### src/rtl/surf_cin_transmitter_pkg.sv
// Shared types and constants for the SURF command-input (CIN) transmitter.
package surf_cin_pkg;

   typedef enum logic [1:0] {
      WAIT_SYNC = 2'd0,
      TRAIN     = 2'd1,
      RUN       = 2'd2
   } cin_state_t;

   localparam int unsigned NIBBLES_PER_WORD = 8;
   localparam int unsigned CIN_WORD_WIDTH   = 32;
   localparam int unsigned NIBBLE_WIDTH     = 4;
   localparam int unsigned PHASE_WIDTH      = 3;
   localparam int unsigned COUNT_WIDTH      = 16;

   localparam logic [CIN_WORD_WIDTH-1:0] IDLE_WORD  = 32'h0;
   localparam logic [PHASE_WIDTH-1:0]    LAST_PHASE = PHASE_WIDTH'(NIBBLES_PER_WORD - 1);

endpackage : surf_cin_pkg

### src/rtl/surf_cin_transmitter.sv
// Serialises 32-bit command words into 4-bit nibbles (MSB first) for the SURF
// CIN OSERDES, framed by sync_i, with a training pattern mode.
module surf_cin_transmitter
   import surf_cin_pkg::*;
#(
   parameter logic                      CIN_INV       = 1'b0,
   parameter logic [CIN_WORD_WIDTH-1:0] TRAIN_PATTERN = 32'hA55A6996
) (
   input  logic                      sysclk_i,
   input  logic                      rst_i,
   input  logic                      sync_i,
   input  logic                      train_enable_i,
   input  logic [CIN_WORD_WIDTH-1:0] cmd_data_i,
   input  logic                      cmd_valid_i,
   output logic                      cmd_ready_o,
   output logic [NIBBLE_WIDTH-1:0]   cin_o,
   output logic                      running_o,
   output logic                      sync_realign_o,
   output logic [COUNT_WIDTH-1:0]    cmd_count_o
);

   cin_state_t                r_state;
   cin_state_t                w_state_nxt;
   logic [PHASE_WIDTH-1:0]    r_p;
   logic [PHASE_WIDTH-1:0]    w_p_nxt;
   logic [CIN_WORD_WIDTH-1:0] r_sr;
   logic [CIN_WORD_WIDTH-1:0] w_sr_nxt;
   logic                      r_realign;
   logic [COUNT_WIDTH-1:0]    r_count;
   logic                      w_load;
   logic                      w_ready;
   logic                      w_realign;
   logic                      w_accept;

   // State register
   always_ff @(posedge sysclk_i) begin
      if (rst_i) begin
         r_state <= WAIT_SYNC;
      end else begin
         r_state <= w_state_nxt;
      end
   end

   // Next state, word framing and shift-register update
   always_comb begin
      w_state_nxt = r_state;
      w_p_nxt     = r_p;
      w_sr_nxt    = r_sr;
      w_ready     = 1'b0;
      w_load      = ((r_p == LAST_PHASE) || sync_i) && ((r_state != WAIT_SYNC) || sync_i);

      case (r_state)
         WAIT_SYNC: begin
            if (sync_i) begin
               w_state_nxt = train_enable_i ? TRAIN : RUN;
            end
         end
         TRAIN, RUN: begin
            if (w_load) begin
               w_state_nxt = train_enable_i ? TRAIN : RUN;
            end
         end
         default: w_state_nxt = WAIT_SYNC;
      endcase

      if (w_load) begin
         w_p_nxt = '0;
         if (w_state_nxt == TRAIN) begin
            w_sr_nxt = TRAIN_PATTERN;
         end else begin
            w_sr_nxt = cmd_valid_i ? cmd_data_i : IDLE_WORD;
            w_ready  = 1'b1;
         end
      end else if (r_state == WAIT_SYNC) begin
         w_p_nxt  = '0;
         w_sr_nxt = '0;
      end else begin
         w_p_nxt  = PHASE_WIDTH'(r_p + PHASE_WIDTH'(1));
         w_sr_nxt = {r_sr[CIN_WORD_WIDTH-NIBBLE_WIDTH-1:0], {NIBBLE_WIDTH{1'b0}}};
      end
   end

   // A sync that lands mid-word while framed truncates the word in flight
   assign w_realign = sync_i && (r_state != WAIT_SYNC) && (r_p != LAST_PHASE);
   assign w_accept  = w_ready && cmd_valid_i;

   // Datapath registers: phase, shift register, realign pulse, accept counter
   always_ff @(posedge sysclk_i) begin
      if (rst_i) begin
         r_p       <= '0;
         r_sr      <= '0;
         r_realign <= 1'b0;
         r_count   <= '0;
      end else begin
         r_p       <= w_p_nxt;
         r_sr      <= w_sr_nxt;
         r_realign <= w_realign;
         if (w_accept) begin
            r_count <= COUNT_WIDTH'(r_count + COUNT_WIDTH'(1));
         end
      end
   end

   assign cmd_ready_o    = w_ready;
   assign cin_o          = r_sr[CIN_WORD_WIDTH-1 -: NIBBLE_WIDTH] ^ {NIBBLE_WIDTH{CIN_INV}};
   assign running_o      = (r_state == RUN);
   assign sync_realign_o = r_realign;
   assign cmd_count_o    = r_count;

endmodule : surf_cin_transmitter

### config.mk
export PLATFORM = asap7
export DESIGN_NAME = surf_cin_transmitter
export DESIGN_NICKNAME = d
export VERILOG_FILES = /design/src/rtl/surf_cin_transmitter_pkg.sv /design/src/rtl/surf_cin_transmitter.sv
export SDC_FILE = /design/constraint.sdc
export NUM_CORES = 1
export LEC_CHECK = 0
export ABC_CLOCK_PERIOD_IN_PS = 421
export BUFFER_PORTS_ARGS = -buffer_cell BUFx2_ASAP7_75t_R
export CAP_MARGIN = 20
export CORE_ASPECT_RATIO = 1.25
export CORE_MARGIN = 1.5
export CORE_UTILIZATION = 51
export CORNER = WC
export CTS_BUF_LIST = BUFx8_ASAP7_75t_R
export CTS_CLUSTER_DIAMETER = 20
export DETAILED_ROUTE_END_ITERATION = 6
export GPL_TIMING_DRIVEN = 0
export PLACE_DENSITY = 0.91
export SYNTH_ARGS = -nofsm -noshare
export SYNTH_HDL_FRONTEND = slang
export SYNTH_SLANG_ARGS = --single-unit
### constraint.sdc
# times in ps, capacitances in fF
create_clock -name sysclk_i -period 421 [get_ports sysclk_i]
set_input_delay 84.2 -clock sysclk_i [delete_from_list [all_inputs] [get_ports sysclk_i]]
set_output_delay 84.2 -clock sysclk_i [all_outputs]
set_load 0.5 [all_outputs]
### asap7_excerpts/config.mk
# Excerpt of asap7/config.mk
# A value set with ?= is a default, which the design's own settings replace.
export DONT_USE_CELLS          = *x1p*_ASAP7* *xp*_ASAP7*
export DONT_USE_CELLS          += SDF* ICG*
export IO_PLACER_H             ?= M4
export IO_PLACER_V             ?= M5
export MIN_ROUTING_LAYER       ?= M2
export MIN_CLK_ROUTING_LAYER   ?= M4
export MAX_ROUTING_LAYER       ?= M7
### asap7_excerpts/tech.lef
# Excerpt of asap7/lef/asap7_tech_1x_201209.lef
LAYER M2
  TYPE ROUTING ;
  DIRECTION HORIZONTAL ;
  WIDTH 0.018 ;
  PITCH 0.045 0.036 ;
END M2
LAYER M3
  TYPE ROUTING ;
  DIRECTION VERTICAL ;
  PITCH 0.036 ;
  WIDTH 0.018 ;
END M3
LAYER M4
  TYPE ROUTING ;
  DIRECTION HORIZONTAL ;
  PITCH 0.048 ;
  WIDTH 0.024 ;
END M4
LAYER M5
  TYPE ROUTING ;
  DIRECTION VERTICAL ;
  PITCH 0.048 ;
  WIDTH 0.024 ;
END M5
LAYER M6
  TYPE ROUTING ;
  DIRECTION HORIZONTAL ;
  PITCH 0.064 ;
  WIDTH 0.032 ;
END M6
LAYER M7
  TYPE ROUTING ;
  DIRECTION VERTICAL ;
  PITCH 0.064 ;
  WIDTH 0.032 ;
  TYPE ROUTING ;
  DIRECTION VERTICAL ;
END M7
# Excerpt of asap7/lef/asap7sc7p5t_28_R_1x_220121a.lef
SITE asap7sc7p5t
  CLASS CORE ;
  SIZE 0.054 BY 0.270 ;
END asap7sc7p5t
### asap7_excerpts/setRC.tcl
# Excerpt of asap7/setRC.tcl
# kohm/um and fF/um, for estimates until the routed wires are extracted.
set_layer_rc -layer M2 -resistance 4.62311E-02 -capacitance 1.84542E-01
set_layer_rc -layer M3 -resistance 3.63251E-02 -capacitance 1.53955E-01
set_layer_rc -layer M4 -resistance 2.03083E-02 -capacitance 1.89434E-01
set_layer_rc -layer M5 -resistance 1.93005E-02 -capacitance 1.71593E-01
set_layer_rc -layer M6 -resistance 1.18619E-02 -capacitance 1.76146E-01
set_layer_rc -layer M7 -resistance 1.25311E-02 -capacitance 1.47030E-01
set_wire_rc -signal -resistance 3.23151E-02 -capacitance 1.73323E-01
set_wire_rc -clock -resistance 5.13971E-02 -capacitance 1.44549E-01
### asap7_excerpts/cells.lib
/* An excerpt, not the whole library; the values are those that the flow read. It holds, for a
   selection of cell families, the type with the most total area after synthesis of the first run.
   It also covers part of the worst setup path after synthesis of the first run. Some of that path's
   arcs have their delay table, in full. Further tables are examples, with their first few index
   points only. Units and nominal conditions, the same in each file, are given once. Everything else
   is left out. */
/* asap7/lib/NLDM/asap7sc7p5t_AO_RVT_SS_nldm_211120.lib.gz */
library (asap7sc7p5t_AO_RVT_SS_nldm_211120) {
  delay_model : table_lookup;
  capacitive_load_unit (1,ff);
  leakage_power_unit : "1pW";
  time_unit : "1ps";
  voltage_unit : "1V";
  nom_temperature : 100;
  nom_voltage : 0.63;
  operating_conditions (PVT_0P63V_100C) {
    process : 1;
    temperature : 100;
    voltage : 0.63;
  }
  power_lut_template (power_template_7x7_x1) {
    variable_1 : input_transition_time;
    variable_2 : total_output_net_capacitance;
  }
  cell (AO22x1_ASAP7_75t_R) {
    area : 0.13122;
    leakage_power () {
      value : 1510.12;
    }
    pin (Y) {
      direction : output;
      function : "(A1 * A2) + (B1 * B2)";
      internal_power () {
        related_pin : "B2";
        when : "(!A1 * !A2 * B1)";
        rise_power (power_template_7x7_x1) {
          index_1 ("5, 10, 20");
          index_2 ("0.72, 1.44");
          values ( \
            "0.0840457, 0.0871808", \
            "0.0824583, 0.0854014", \
            "0.0797047, 0.0822303" \
          );
        }
      }
    }
    pin (A1) {
      direction : input;
      capacitance : 0.347415;
    }
    pin (A2) {
      direction : input;
      capacitance : 0.380679;
    }
    pin (B1) {
      direction : input;
      capacitance : 0.36981;
    }
    pin (B2) {
      direction : input;
      capacitance : 0.395381;
    }
  }
}
/* asap7/lib/NLDM/asap7sc7p5t_INVBUF_RVT_SS_nldm_220122.lib.gz */
library (asap7sc7p5t_INVBUF_RVT_SS_nldm_211120) {
  cell (INVx1_ASAP7_75t_R) {
    area : 0.04374;
    leakage_power () {
      value : 707.158;
    }
    pin (Y) {
      direction : output;
      function : "!A";
    }
    pin (A) {
      direction : input;
      capacitance : 0.578766;
    }
  }
}
/* asap7/lib/NLDM/asap7sc7p5t_SEQ_RVT_SS_nldm_220123.lib */
library (asap7sc7p5t_SEQ_RVT_SS_nldm_220123) {
  power_lut_template (passive_power_template_7x1) {
    variable_1 : input_transition_time;
  }
  cell (DFFHQNx1_ASAP7_75t_R) {
    area : 0.2916;
    leakage_power () {
      value : 3148.24;
    }
    pin (QN) {
      direction : output;
      function : "IQN";
    }
    pin (CLK) {
      direction : input;
      capacitance : 0.446638;
      internal_power () {
        when : "(!D * !QN)";
        fall_power (passive_power_template_7x1) {
          index_1 ("5, 10");
          values ( \
            "0.451302, 0.449199" \
          );
        }
      }
    }
    pin (D) {
      direction : input;
      capacitance : 0.524726;
    }
    ff (IQN,IQNN) {
      clocked_on : "CLK";
      next_state : "!D";
    }
  }
}
/* asap7/lib/NLDM/asap7sc7p5t_SIMPLE_RVT_SS_nldm_211120.lib.gz */
library (asap7sc7p5t_SIMPLE_RVT_SS_nldm_211120) {
  lu_table_template (delay_template_7x7_x1) {
    variable_1 : input_net_transition;
    variable_2 : total_output_net_capacitance;
  }
  cell (AND2x2_ASAP7_75t_R) {
    area : 0.08748;
    leakage_power () {
      value : 2258.46;
    }
    pin (Y) {
      direction : output;
      function : "(A * B)";
    }
    pin (A) {
      direction : input;
      capacitance : 0.447496;
    }
    pin (B) {
      direction : input;
      capacitance : 0.490388;
    }
  }
  cell (AND2x4_ASAP7_75t_R) {
    area : 0.1458;
    pin (Y) {
      direction : output;
      function : "(A * B)";
      timing () {
        related_pin : "B";
        timing_sense : positive_unate;
        timing_type : combinational;
        cell_rise (delay_template_7x7_x1) {
          index_1 ("5, 10, 20, 40, 80, 160, 320");
          index_2 ("2.88, 5.76, 11.52, 23.04, 46.08, 92.16, 184.32");
          values ( \
            "26.8267, 32.4582, 42.4142, 61.3211, 98.4375, 172.419, 320.212", \
            "28.371, 33.9928, 43.9533, 62.8167, 99.9406, 173.908, 321.657", \
            "31.7077, 37.3114, 47.2811, 66.1384, 103.271, 177.245, 324.986", \
            "37.8685, 43.4613, 53.421, 72.3077, 109.435, 183.454, 331.225", \
            "46.6679, 52.425, 62.5623, 81.5753, 118.725, 192.673, 340.453", \
            "58.7975, 64.7971, 75.0238, 94.0764, 131.304, 205.325, 353.032", \
            "74.5627, 81.2622, 91.7229, 110.684, 147.715, 221.954, 369.944" \
          );
        }
      }
    }
    pin (A) {
      direction : input;
      capacitance : 0.952813;
    }
    pin (B) {
      direction : input;
      capacitance : 0.914873;
    }
  }
  cell (OR4x1_ASAP7_75t_R) {
    area : 0.10206;
    pin (Y) {
      direction : output;
      function : "(A) + (B) + (C) + (D)";
      timing () {
        related_pin : "D";
        timing_sense : positive_unate;
        timing_type : combinational;
        cell_fall (delay_template_7x7_x1) {
          index_1 ("5, 10, 20, 40, 80, 160, 320");
          index_2 ("0.72, 1.44, 2.88, 5.76, 11.52, 23.04, 46.08");
          values ( \
            "56.8821, 63.1783, 73.3117, 90.016, 119.582, 175.923, 287.422", \
            "57.9101, 64.2198, 74.318, 91.0416, 120.609, 176.954, 288.462", \
            "59.705, 66.0229, 76.118, 92.8381, 122.403, 178.752, 290.258", \
            "62.8918, 69.2171, 79.3043, 96.0238, 125.631, 181.93, 293.455", \
            "68.3739, 74.7798, 84.9038, 101.72, 131.353, 187.615, 299.114", \
            "75.2236, 81.9544, 92.5313, 109.861, 140.027, 196.596, 308.073", \
            "85.4376, 92.6479, 103.887, 121.816, 152.666, 209.758, 321.758" \
          );
        }
      }
    }
    pin (A) {
      direction : input;
      capacitance : 0.553988;
    }
    pin (B) {
      direction : input;
      capacitance : 0.50988;
    }
    pin (C) {
      direction : input;
      capacitance : 0.505853;
    }
    pin (D) {
      direction : input;
      capacitance : 0.524946;
    }
  }
}
# Use of the excerpt's cells after synthesis of the first run
# synth_cells_by_type
lib_cell	n	total_area_um2
DFFHQNx1	54	15.746
AO22x1	28	3.674
INVx1	54	2.362
AND2x2	14	1.225
OR4x1	4	0.408
AND2x4	1	0.146
other types (21)	99	9.885
all cells	254	33.447

# Cell delays on the worst setup path before layout of the first run
# Ideal clock, no wire load.
# synth_path_start
kind	register to register
launch_clock_arrival_ps	0.0
# synth_arcs
lib_cell	pins	edge_in_out	input_slew_ps	load_fF	arc_delay_ps	t_out_ps
DFFHQNx1	CLK->QN	rise->fall	0.0	1.12	71.7	71.7
BUFx6f	A->Y	fall->fall	35.8	5.19	37.0	108.7
OR4x1	D->Y	fall->fall	16.6	1.45	65.5	174.2
OR5x1	D->Y	fall->fall	30.8	1.78	84.1	258.3
OR5x2	D->Y	fall->fall	37.6	1.27	90.6	348.9
XNOR2x2	B->Y	fall->rise	31.6	0.91	48.1	397.1
AND2x4	B->Y	rise->rise	16.3	0.52	25.9	422.9
# synth_capture
t_arrival_ps	422.9
t_required_ps	393.4
setup_slack_ps	-29.6

==> results.json, run 1 <==
{
  "numPortBuffers": 59,
  "status": "finished, violations left",
  "synthToLayoutAreaGrowth_pct": 30.51,
  "clock_path_buffers": 2,
  "synthesis.nets": 291,
  "fillers": 303,
  "fin_nets": 384,
  "finalMaxSlewViolations": 0,
  "drive_gt1_share_pct": 42.53,
  "use_m4_pct": 3.286,
  "async_reset_ff_share_pct": 0,
  "irDropWorstVdd_uv": 1801,
  "yosys.area.top_type": "DFFHQNx1",
  "netlist_area_um2": 33.45,
  "setup_slack_ps": -16.58,
  "antenna_cells": 0,
  "maxClockFrequency_mhz": 2285,
  "relSlewSlack_pct": 70.83,
  "fin_worst_skew_ps": 5.136,
  "synth_flop_cell": "DFFHQNx1",
  "drt_iter0_drc": 47,
  "core_area_um2": 63.99,
  "ys_ff_latch": 54,
  "grt_overflow": 0,
  "syn_inst": 254,
  "routedWlPerCell_um": 1.671,
  "track_usage_pct": 6.679,
  "synth.top_cell.area_share_pct": 47.08,
  "arrival_ps": 353,
  "root_buffer": "BUFx8",
  "hpwl_um": 495.2,
  "grtUsagem3_pct": 13.08,
  "htree_num_levels": 2,
  "synthDistinctLibCells": 27,
  "cts.clk_slew.worst_paths_ps": 32,
  "cts_sinks": 54,
  "hold_class": "in2reg",
  "violations": "setup timing",
  "hold_ws_ps": 39.18,
  "seq_area_frac_synth_pct": 47.08,
  "power.density_nw_per_um2": 5322,
  "cp-end-kind": "output port",
  "gp_congestion": 0.5261,
  "yosysWarnings": 1,
  "post_drt_via_cell_ratio": 6.077,
  "ios": 60,
  "post_synth.cell_area_avg_um2": 0.1317,
  "synth.area.top_cells": "DFFHQNx1, AO22x1, INVx1, AO21x1, AND2x2",
  "numCtsBuffers": 5,
  "drt_first_pass_iters": 2,
  "rsz0062_at_grt": "true",
  "grt_max_degree": 19,
  "critPathKind": "reg2out",
  "fin_crit_sh_pct": 103.9,
  "die-height_um": 12.05,
  "vias": 2516,
  "worst-path-max-fanout": 5,
  "power_leakage_nw": 559.9,
  "drtAntennaViolNets": 0,
  "fin_tns_setup_ps": -69.15,
  "placementRows": 33,
  "die_w_um": 10.24,
  "cts_tree": "built",
  "layout.area.seq_um2": 15.75,
  "grtUsagem2_pct": 13.63,
  "start_util_pct": 52.27,
  "tightestPinTransition_ps": 93.33,
  "required_ps": 337,
  "multi_input_area_um2": 14.11,
  "final-hold-violation-count": 0,
  "fin_util_pct": 68.22,
  "max_cap_viol_count": 0,
  "period_needed_ps": 437.6,
  "dieArea_um2": 123.5,
  "drc": 0,
  "cts_hold_repair.buffers": 0,
  "ys_top_cells_by_count": "DFFHQNx1, INVx1, AO22x1",
  "grt.busiest_layer": "M2",
  "setup_viol": 7,
  "clk_latency_ps": 73,
  "startpoint_type": "flop",
  "routed_wl_um": 692,
  "grt_pass1_wl_um": 1065,
  "grt_pass1_vias": 2387,
  "pre_cts_slack_ps": -59.28
}
-- worst max-delay path, stage by stage, from the launching register on --
cell and delay (ps):
DFFHQNx1 104, OR3x1 60, AO21x1 35, AO21x1 38
NOR2x1 18, BUFx3 26
-- metrics by stage --
step	power (mW)	area (µm²)	cells
finish	0.2323	43.65	414
global route	0.2376	43.65	414
CTS	0.2308	42.43	401
detailed placement	0.1557	39.67	379
global placement	0.1551	39.67	379
floorplan	0.1471	33.45	254
-- logic make-up (layout without fill, tap and decap cells) --
group	Yosys count	after routing	synth area share [%]
AOI/OAI and AO/OA	63	63	21.58
DFF	54	54	47.08
buffers and inverters	71	165	11.12
and+or+nand+nor	59	59	16.87
xor gates and xnor gates	7	7	3.357
-- placed cells by master (no fill, tap or decap), drive strengths merged --
cell type,n
AND2,15
AND3,12
AND4,1
AO21,18
AO22,28
AOI21,2
AOI211,1
BUF,108
CKINVDC,1
DFFHQN,54
INV,56
NAND2,3
NOR2,4
NOR3,1
OA21,5
OAI21,9
OR2,2
OR3,9
OR4,6
OR5,6
XNOR2,6
XOR2,1
-- power by group --
part | internal (mW) | total, mW | leakage (nW) | switching [mW]
Clock | 0.0353 | 0.0773 | 21.2 | 0.0420
Combinational | 0.0160 | 0.0290 | 398 | 0.0125
Sequential | 0.124 | 0.126 | 140 | 0.00150
-- area by class of cell --
type                            instances  area share [%]
Multi-Input combinational cell        129           32.33
Clock buffer                            5           2.004
Sequential cell                        54           36.07
Tap cell                               66           4.409
Timing Repair Buffer                   90           16.00
Buffer                                 13           2.639
Clock inverter                          3           1.136
Inverter                               54           5.411
-- timing repair --
action / in CTS / in global routing
endpoints found under the hold margin: 0 / 0
setup buffers: 16 / 16
setup endpoints to repair: 38 / 37
resized for setup: 12 / 6
pin swaps: 3 / 10
-- sequential cells by signal, summed over array words and instances (netlist names) --
| register | flops |
|---|---|
| r_state | 2 |
| r_p | 3 |
| cmd_count_o | 16 |
| sync_realign_o | 1 |
| r_sr | 32 |
-- final timing paths --
check / slack (ps) / startpoint / endpoint / depth (start not counted)
hold reg to reg: 92 / r_sr[21] / r_sr[25] / 2
hold / removal: 39 / cmd_data_i[12] / r_sr[12] / 2
setup / recovery: -17 / r_p[1] / cmd_ready_o / 5
setup reg to reg: -13 / cmd_count_o[4] / cmd_count_o[14] / 5
-- metal layers --
metal  part of all wire, %  wire (µm)
M2                      35        240
M3                      48        335
M4                      11         77
M5                     5.6         39
M6                       0          0
M7                       0          0
No activity file was read; power rests on OpenSTA's default activity.
==> run 2, diff against run 1 <==
--- a/config.mk
+++ b/config.mk
@@ -10,13 +10,13 @@
 export CAP_MARGIN = 20
 export CORE_ASPECT_RATIO = 1.25
 export CORE_MARGIN = 1.5
-export CORE_UTILIZATION = 51
+export CORE_UTILIZATION = 34
 export CORNER = WC
 export CTS_BUF_LIST = BUFx8_ASAP7_75t_R
 export CTS_CLUSTER_DIAMETER = 20
 export DETAILED_ROUTE_END_ITERATION = 6
 export GPL_TIMING_DRIVEN = 0
-export PLACE_DENSITY = 0.91
+export PLACE_DENSITY = 0.69
 export SYNTH_ARGS = -nofsm -noshare
 export SYNTH_HDL_FRONTEND = slang
 export SYNTH_SLANG_ARGS = --single-unit
==> run 2 against run 1 <==
The run still ends with setup timing unresolved. Sequential power hardly changed. Sequential share of layout area down 0.28 points. Maximum frequency rose by 1.1%. Clock power increased by 5.4%. Highest routed layer unchanged.
==> results.json, run 2 (synthesis results as in run 1) <==
{
  "hpwl_um": 492.5,
  "drt_first_pass_iters": 3,
  "setup_viol": 4,
  "fin_nets": 387,
  "cts.clk_slew.worst_paths_ps": 30,
  "required_ps": 475,
  "layout_common_cells": "BUFx2, DFFHQNx1, INVx1",
  "drtAntennaViolNets": 0,
  "vias": 2506,
  "final-hold-violation-count": 0,
  "critPathMaxStageDelay_ps": 93,
  "critPathSlowestCell": "OR5x2",
  "regMostFlops": "r_sr",
  "layout.area.seq_um2": 15.75,
  "clk_latency_ps": 71,
  "min_path_cells": 2,
  "hold_class": "in2reg",
  "drc": 0,
  "drive_gt1_share_pct": 43.30,
  "core_area_um2": 95.64,
  "power_leakage_nw": 558.3,
  "routed_wl_um": 680,
  "critPathKind": "reg2reg",
  "track_usage_pct": 4.815,
  "irDropWorstVdd_uv": 2368,
  "period_needed_ps": 433.0,
  "fin_crit_sh_pct": 102.8,
  "post_drt_via_cell_ratio": 5.814,
  "relSlewSlack_pct": 70.58,
  "worst-path-max-fanout": 3,
  "gp_congestion": 0.5137,
  "rsz0062_at_grt": "true",
  "final_common_cell": "BUFx2",
  "cts_hold_repair.buffers": 0,
  "r2r_cells": 5,
  "grt_pass1_wl_um": 1033,
  "routedWlPerCell_um": 1.578,
  "drt_iter0_drc": 70,
  "arrival_ps": 487,
  "startpoint_type": "flop",
  "ios": 60,
  "die_w_um": 11.87,
  "status": "finished, violations left",
  "maxClockFrequency_mhz": 2310,
  "setup_slack_ps": -11.97,
  "path_cells": "OR4x1 > OR5x1 > OR5x2 > XNOR2x2 > AND2x4",
  "tightestPinTransition_ps": 94.16,
  "grt_overflow": 0,
  "cts_sinks": 54,
  "placementRows": 40,
  "violations": "setup timing",
  "numCtsBuffers": 5,
  "die-height_um": 14.09,
  "power.density_nw_per_um2": 5375,
  "cp-end-kind": "flop",
  "numPortBuffers": 59,
  "cts_tree": "built",
  "fillers": 509,
  "max_cap_viol_count": 0,
  "root_buffer": "BUFx8",
  "clock_path_buffers": 2,
  "hold_ws_ps": 40.63,
  "synthToLayoutAreaGrowth_pct": 31.52,
  "grt_pass1_vias": 2276,
  "antenna_cells": 0,
  "fin_tns_setup_ps": -30.48,
  "grt_max_degree": 18,
  "htree_num_levels": 2,
  "multi_input_area_um2": 14.11,
  "largest_reg_flops": 32,
  "start_util_pct": 34.97,
  "p_total_uw": 236.4,
  "dieArea_um2": 167.3,
  "finalMaxSlewViolations": 0,
  "fin_worst_skew_ps": 4.367
}
[run 2: cell types whose count changed in the layout (fill, tap and decap cells not counted), sizes merged]
| cell | delta |
|---|---|
| CKINVDC | -1 |
| BUF | +4 |
[run 2: metrics by stage]
| stage | setup slack [ps] | cells | instance area [µm²] | util (%) |
|---|---|---|---|---|
| floorplan | -27.03 | 254 | 33.45 | - |
| global placement | -65.11 | 393 | 40.08 | 41.91 |
| detailed placement | -60.01 | 393 | 40.08 | 41.91 |
| CTS | -24.67 | 408 | 42.24 | 44.16 |
| global route | -20.56 | 431 | 43.99 | 45.99 |
| finish | -11.97 | 431 | 43.99 | 45.99 |
[run 2: power breakdown]
| part | internal (mW) | switching [mW] | total, mW |
|---|---|---|---|
| registers | 0.124 | 0.00143 | 0.126 |
| clock network | 0.0405 | 0.0411 | 0.0815 |
| logic | 0.0160 | 0.0125 | 0.0289 |
[run 2: area by class of cell]
class | instances | share of cell area [%]
plain buffers | 13 | 2.585
repair buffers | 93 | 15.98
well taps | 80 | 5.303
clock inverters | 2 | 0.4640
multi-input cells | 129 | 32.08
flip-flops and latches | 54 | 35.80
inverters | 54 | 5.403
clock buffers | 6 | 2.386
[run 2: timing repair]
action	4_1_cts	5_1_grt
setup endpoints to repair	39	8
pin swaps	7	12
resized for setup	15	5
setup buffers	9	25
[run 2: worst paths after layout]
path	slack, ps	from	end
max	-12	cmd_count_o[5]	cmd_count_o[14]
max reg2reg	-12	cmd_count_o[5]	cmd_count_o[14]
min reg2reg	91	r_sr[15]	r_sr[19]
min	41	cmd_data_i[3]	r_sr[3]
[run 2: per-layer routing]
metal / vias up / share of wire, % / GRT usage (%) / routed length, µm
M6: 0 / 0 / 0 / 0
M7: - / 0 / 0 / 0
M5: 0 / 7.5 / 2.589 / 51
M1: 1028 / - / - / -
M4: 38 / 8.1 / 2.042 / 55
M3: 138 / 44 / 8.831 / 296
M2: 1302 / 41 / 10.33 / 277
[run 2: critical path, delay by kind of cell, from the launching register on]
kind / cells / cell delay [ps]
XOR/XNOR: 1 / 49
flip-flops: 1 / 89
AND/OR/NAND/NOR: 4 / 278
==> run 3, diff against run 2 <==
--- a/config.mk
+++ b/config.mk
@@ -9,7 +9,7 @@
 export BUFFER_PORTS_ARGS = -buffer_cell BUFx2_ASAP7_75t_R
 export CAP_MARGIN = 20
 export CORE_ASPECT_RATIO = 1.25
-export CORE_MARGIN = 1.5
+export CORE_MARGIN = 0.75
 export CORE_UTILIZATION = 34
 export CORNER = WC
 export CTS_BUF_LIST = BUFx8_ASAP7_75t_R
==> run 3 against run 2 <==
The flow still finishes with violations (setup timing). Die area down 22%. Worst setup slack worse by 6.5 ps. Global-route usage up 1.1 points. Sequential cell count unchanged. Register-to-register slack worse by 7 ps. Sequential power about the same. Sequential share of layout area up 0.19 points. Power down 0.61%. Critical endpoint unchanged.
==> results.json, run 3 (synthesis results as in run 1) <==
{
  "hp-start": "cmd_data_i[10]",
  "irDropWorstVdd_uv": 2016,
  "final_common_cell": "BUFx2",
  "grt_max_degree": 18,
  "drc": 0,
  "m2_length_um": 246,
  "pre_cts_slack_ps": -66.13,
  "hpwl_um": 455.6,
  "status": "finished, violations left",
  "reg2reg_to": "cmd_count_o[14]",
  "fin_worst_skew_ps": 3.987,
  "min_path_cells": 2,
  "drt_first_pass_iters": 2,
  "startpoint_type": "flop",
  "power_leakage_nw": 568.1,
  "fin_util_pct": 45.75,
  "dp.cells": 393,
  "hold_ws_ps": 40.38,
  "maxClockFrequency_mhz": 2275,
  "hold_class": "in2reg",
  "power.density_nw_per_um2": 5371,
  "post_drt_via_cell_ratio": 5.742,
  "core_area_um2": 95.64,
  "final-hold-violation-count": 0,
  "p_total_uw": 235.0,
  "max_cap_viol_count": 0,
  "numPortBuffers": 59,
  "regMostFlops": "r_sr",
  "drtAntennaViolNets": 0,
  "rsz0062_at_grt": "true",
  "worst-path-max-fanout": 4,
  "finalMaxSlewViolations": 0,
  "htree_num_levels": 2,
  "grt_pass1_vias": 2400,
  "cts.clk_slew.worst_paths_ps": 30,
  "clock_path_buffers": 2,
  "violations": "setup timing",
  "wl_m4_um": 44,
  "fillers": 489,
  "antenna_cells": 0,
  "grt_overflow": 0,
  "drt_iter0_drc": 6,
  "drive_gt1_share_pct": 45.32,
  "relSlewSlack_pct": 69.99,
  "setup_slack_ps": -18.47,
  "fin_crit_sh_pct": 104.4,
  "r2r_slack_ps": -18,
  "vias": 2423,
  "synthToLayoutAreaGrowth_pct": 30.82,
  "placementRows": 40,
  "fin_nets": 378,
  "dr_wl_m3_um": 307,
  "routed_wl_um": 626,
  "fin_tns_setup_ps": -42.71,
  "final_area_um2": 43.75,
  "required_ps": 475,
  "tightestPinTransition_ps": 96.03,
  "r2r_start": "cmd_count_o[4]",
  "critPathKind": "reg2reg",
  "ios": 60,
  "numCtsBuffers": 5,
  "track_usage_pct": 5.890,
  "cts_tree": "built",
  "setup_viol": 5,
  "die-height_um": 12.59,
  "gp_congestion": 0.5332,
  "arrival_ps": 494,
  "start_util_pct": 34.97,
  "r2r_cells": 5,
  "layout_common_cells": "BUFx2, INVx1, DFFHQNx1",
  "largest_reg_flops": 32,
  "dieArea_um2": 130.6,
  "root_buffer": "BUFx8",
  "cp-end-kind": "flop",
  "grt_pass1_wl_um": 1025,
  "place_area_um2": 40.08,
  "cts_sinks": 54,
  "post_layout_nonfiller_instances": 422,
  "die_w_um": 10.37,
  "hold_path_end": "r_sr[10]",
  "period_needed_ps": 439.5,
  "routedWlPerCell_um": 1.483,
  "clk_latency_ps": 71
}
run 3: changes by cell type in the layout (fill, tap and decap cells not counted), moves of 4 or more:
cell and change:
BUFx2 -13, AO22x1 -12, AO22x2 +12, BUFx3 +4
run 3: worst max path at each step:
| stage | from | to | slack (ps) | depth (start not counted) |
|---|---|---|---|---|
| detailed placement | r_p[0] | cmd_ready_o | -66 | 7 |
| finish | cmd_count_o[4] | cmd_count_o[14] | -18 | 5 |
| floorplan | cmd_count_o[3] | cmd_count_o[14] | -27 | 6 |
| global placement | r_p[0] | cmd_ready_o | -62 | 7 |
| CTS | r_p[2] | cmd_ready_o | -35 | 6 |
| global route | cmd_count_o[4] | cmd_count_o[14] | -29 | 5 |
run 3: report_power, final:
part	internal [mW]	leakage [nW]	switching (mW)
sequential	0.124	140	0.00156
clock	0.0403	22.8	0.0406
combinational	0.0154	405	0.0122
run 3: critical path: stages (launching register included):
cell,delay [ps]
DFFHQNx1,96
OR4x1,72
OR5x1,87
OR5x2,94
XNOR2x2,49
AND2x4,26
run 3: layout make-up:
class	instances	area, µm²	share of cell area (%)
clock buffers	6	1.050	2.399
multi-input cells	129	14.30	32.69
inverters	54	2.362	5.398
well taps	80	2.333	5.332
repair buffers	84	6.386	14.60
flip-flops and latches	54	15.75	35.99
plain buffers	13	1.181	2.699
clock inverters	2	0.3937	0.8997
run 3: repair_timing:
item,CTS,global route
hold endpoints to repair,0,0
pin swaps,9,11
setup buffers,11,13
gates cloned,0,1
hold buffers,0,0
resized for setup,15,21
setup endpoints to repair,38,41
run 3: metal layers:
| layer | global-route usage, % | share of wire [%] | vias to the layer above |
|---|---|---|---|
| M1 | - | - | 1010 |
| M2 | 11.97 | 39 | 1271 |
| M4 | 2.294 | 7.0 | 34 |
| M3 | 12.06 | 49 | 108 |
| M6 | 0 | 0 | 0 |
| M7 | 0 | 0 | - |
| M5 | 2.418 | 4.5 | 0 |
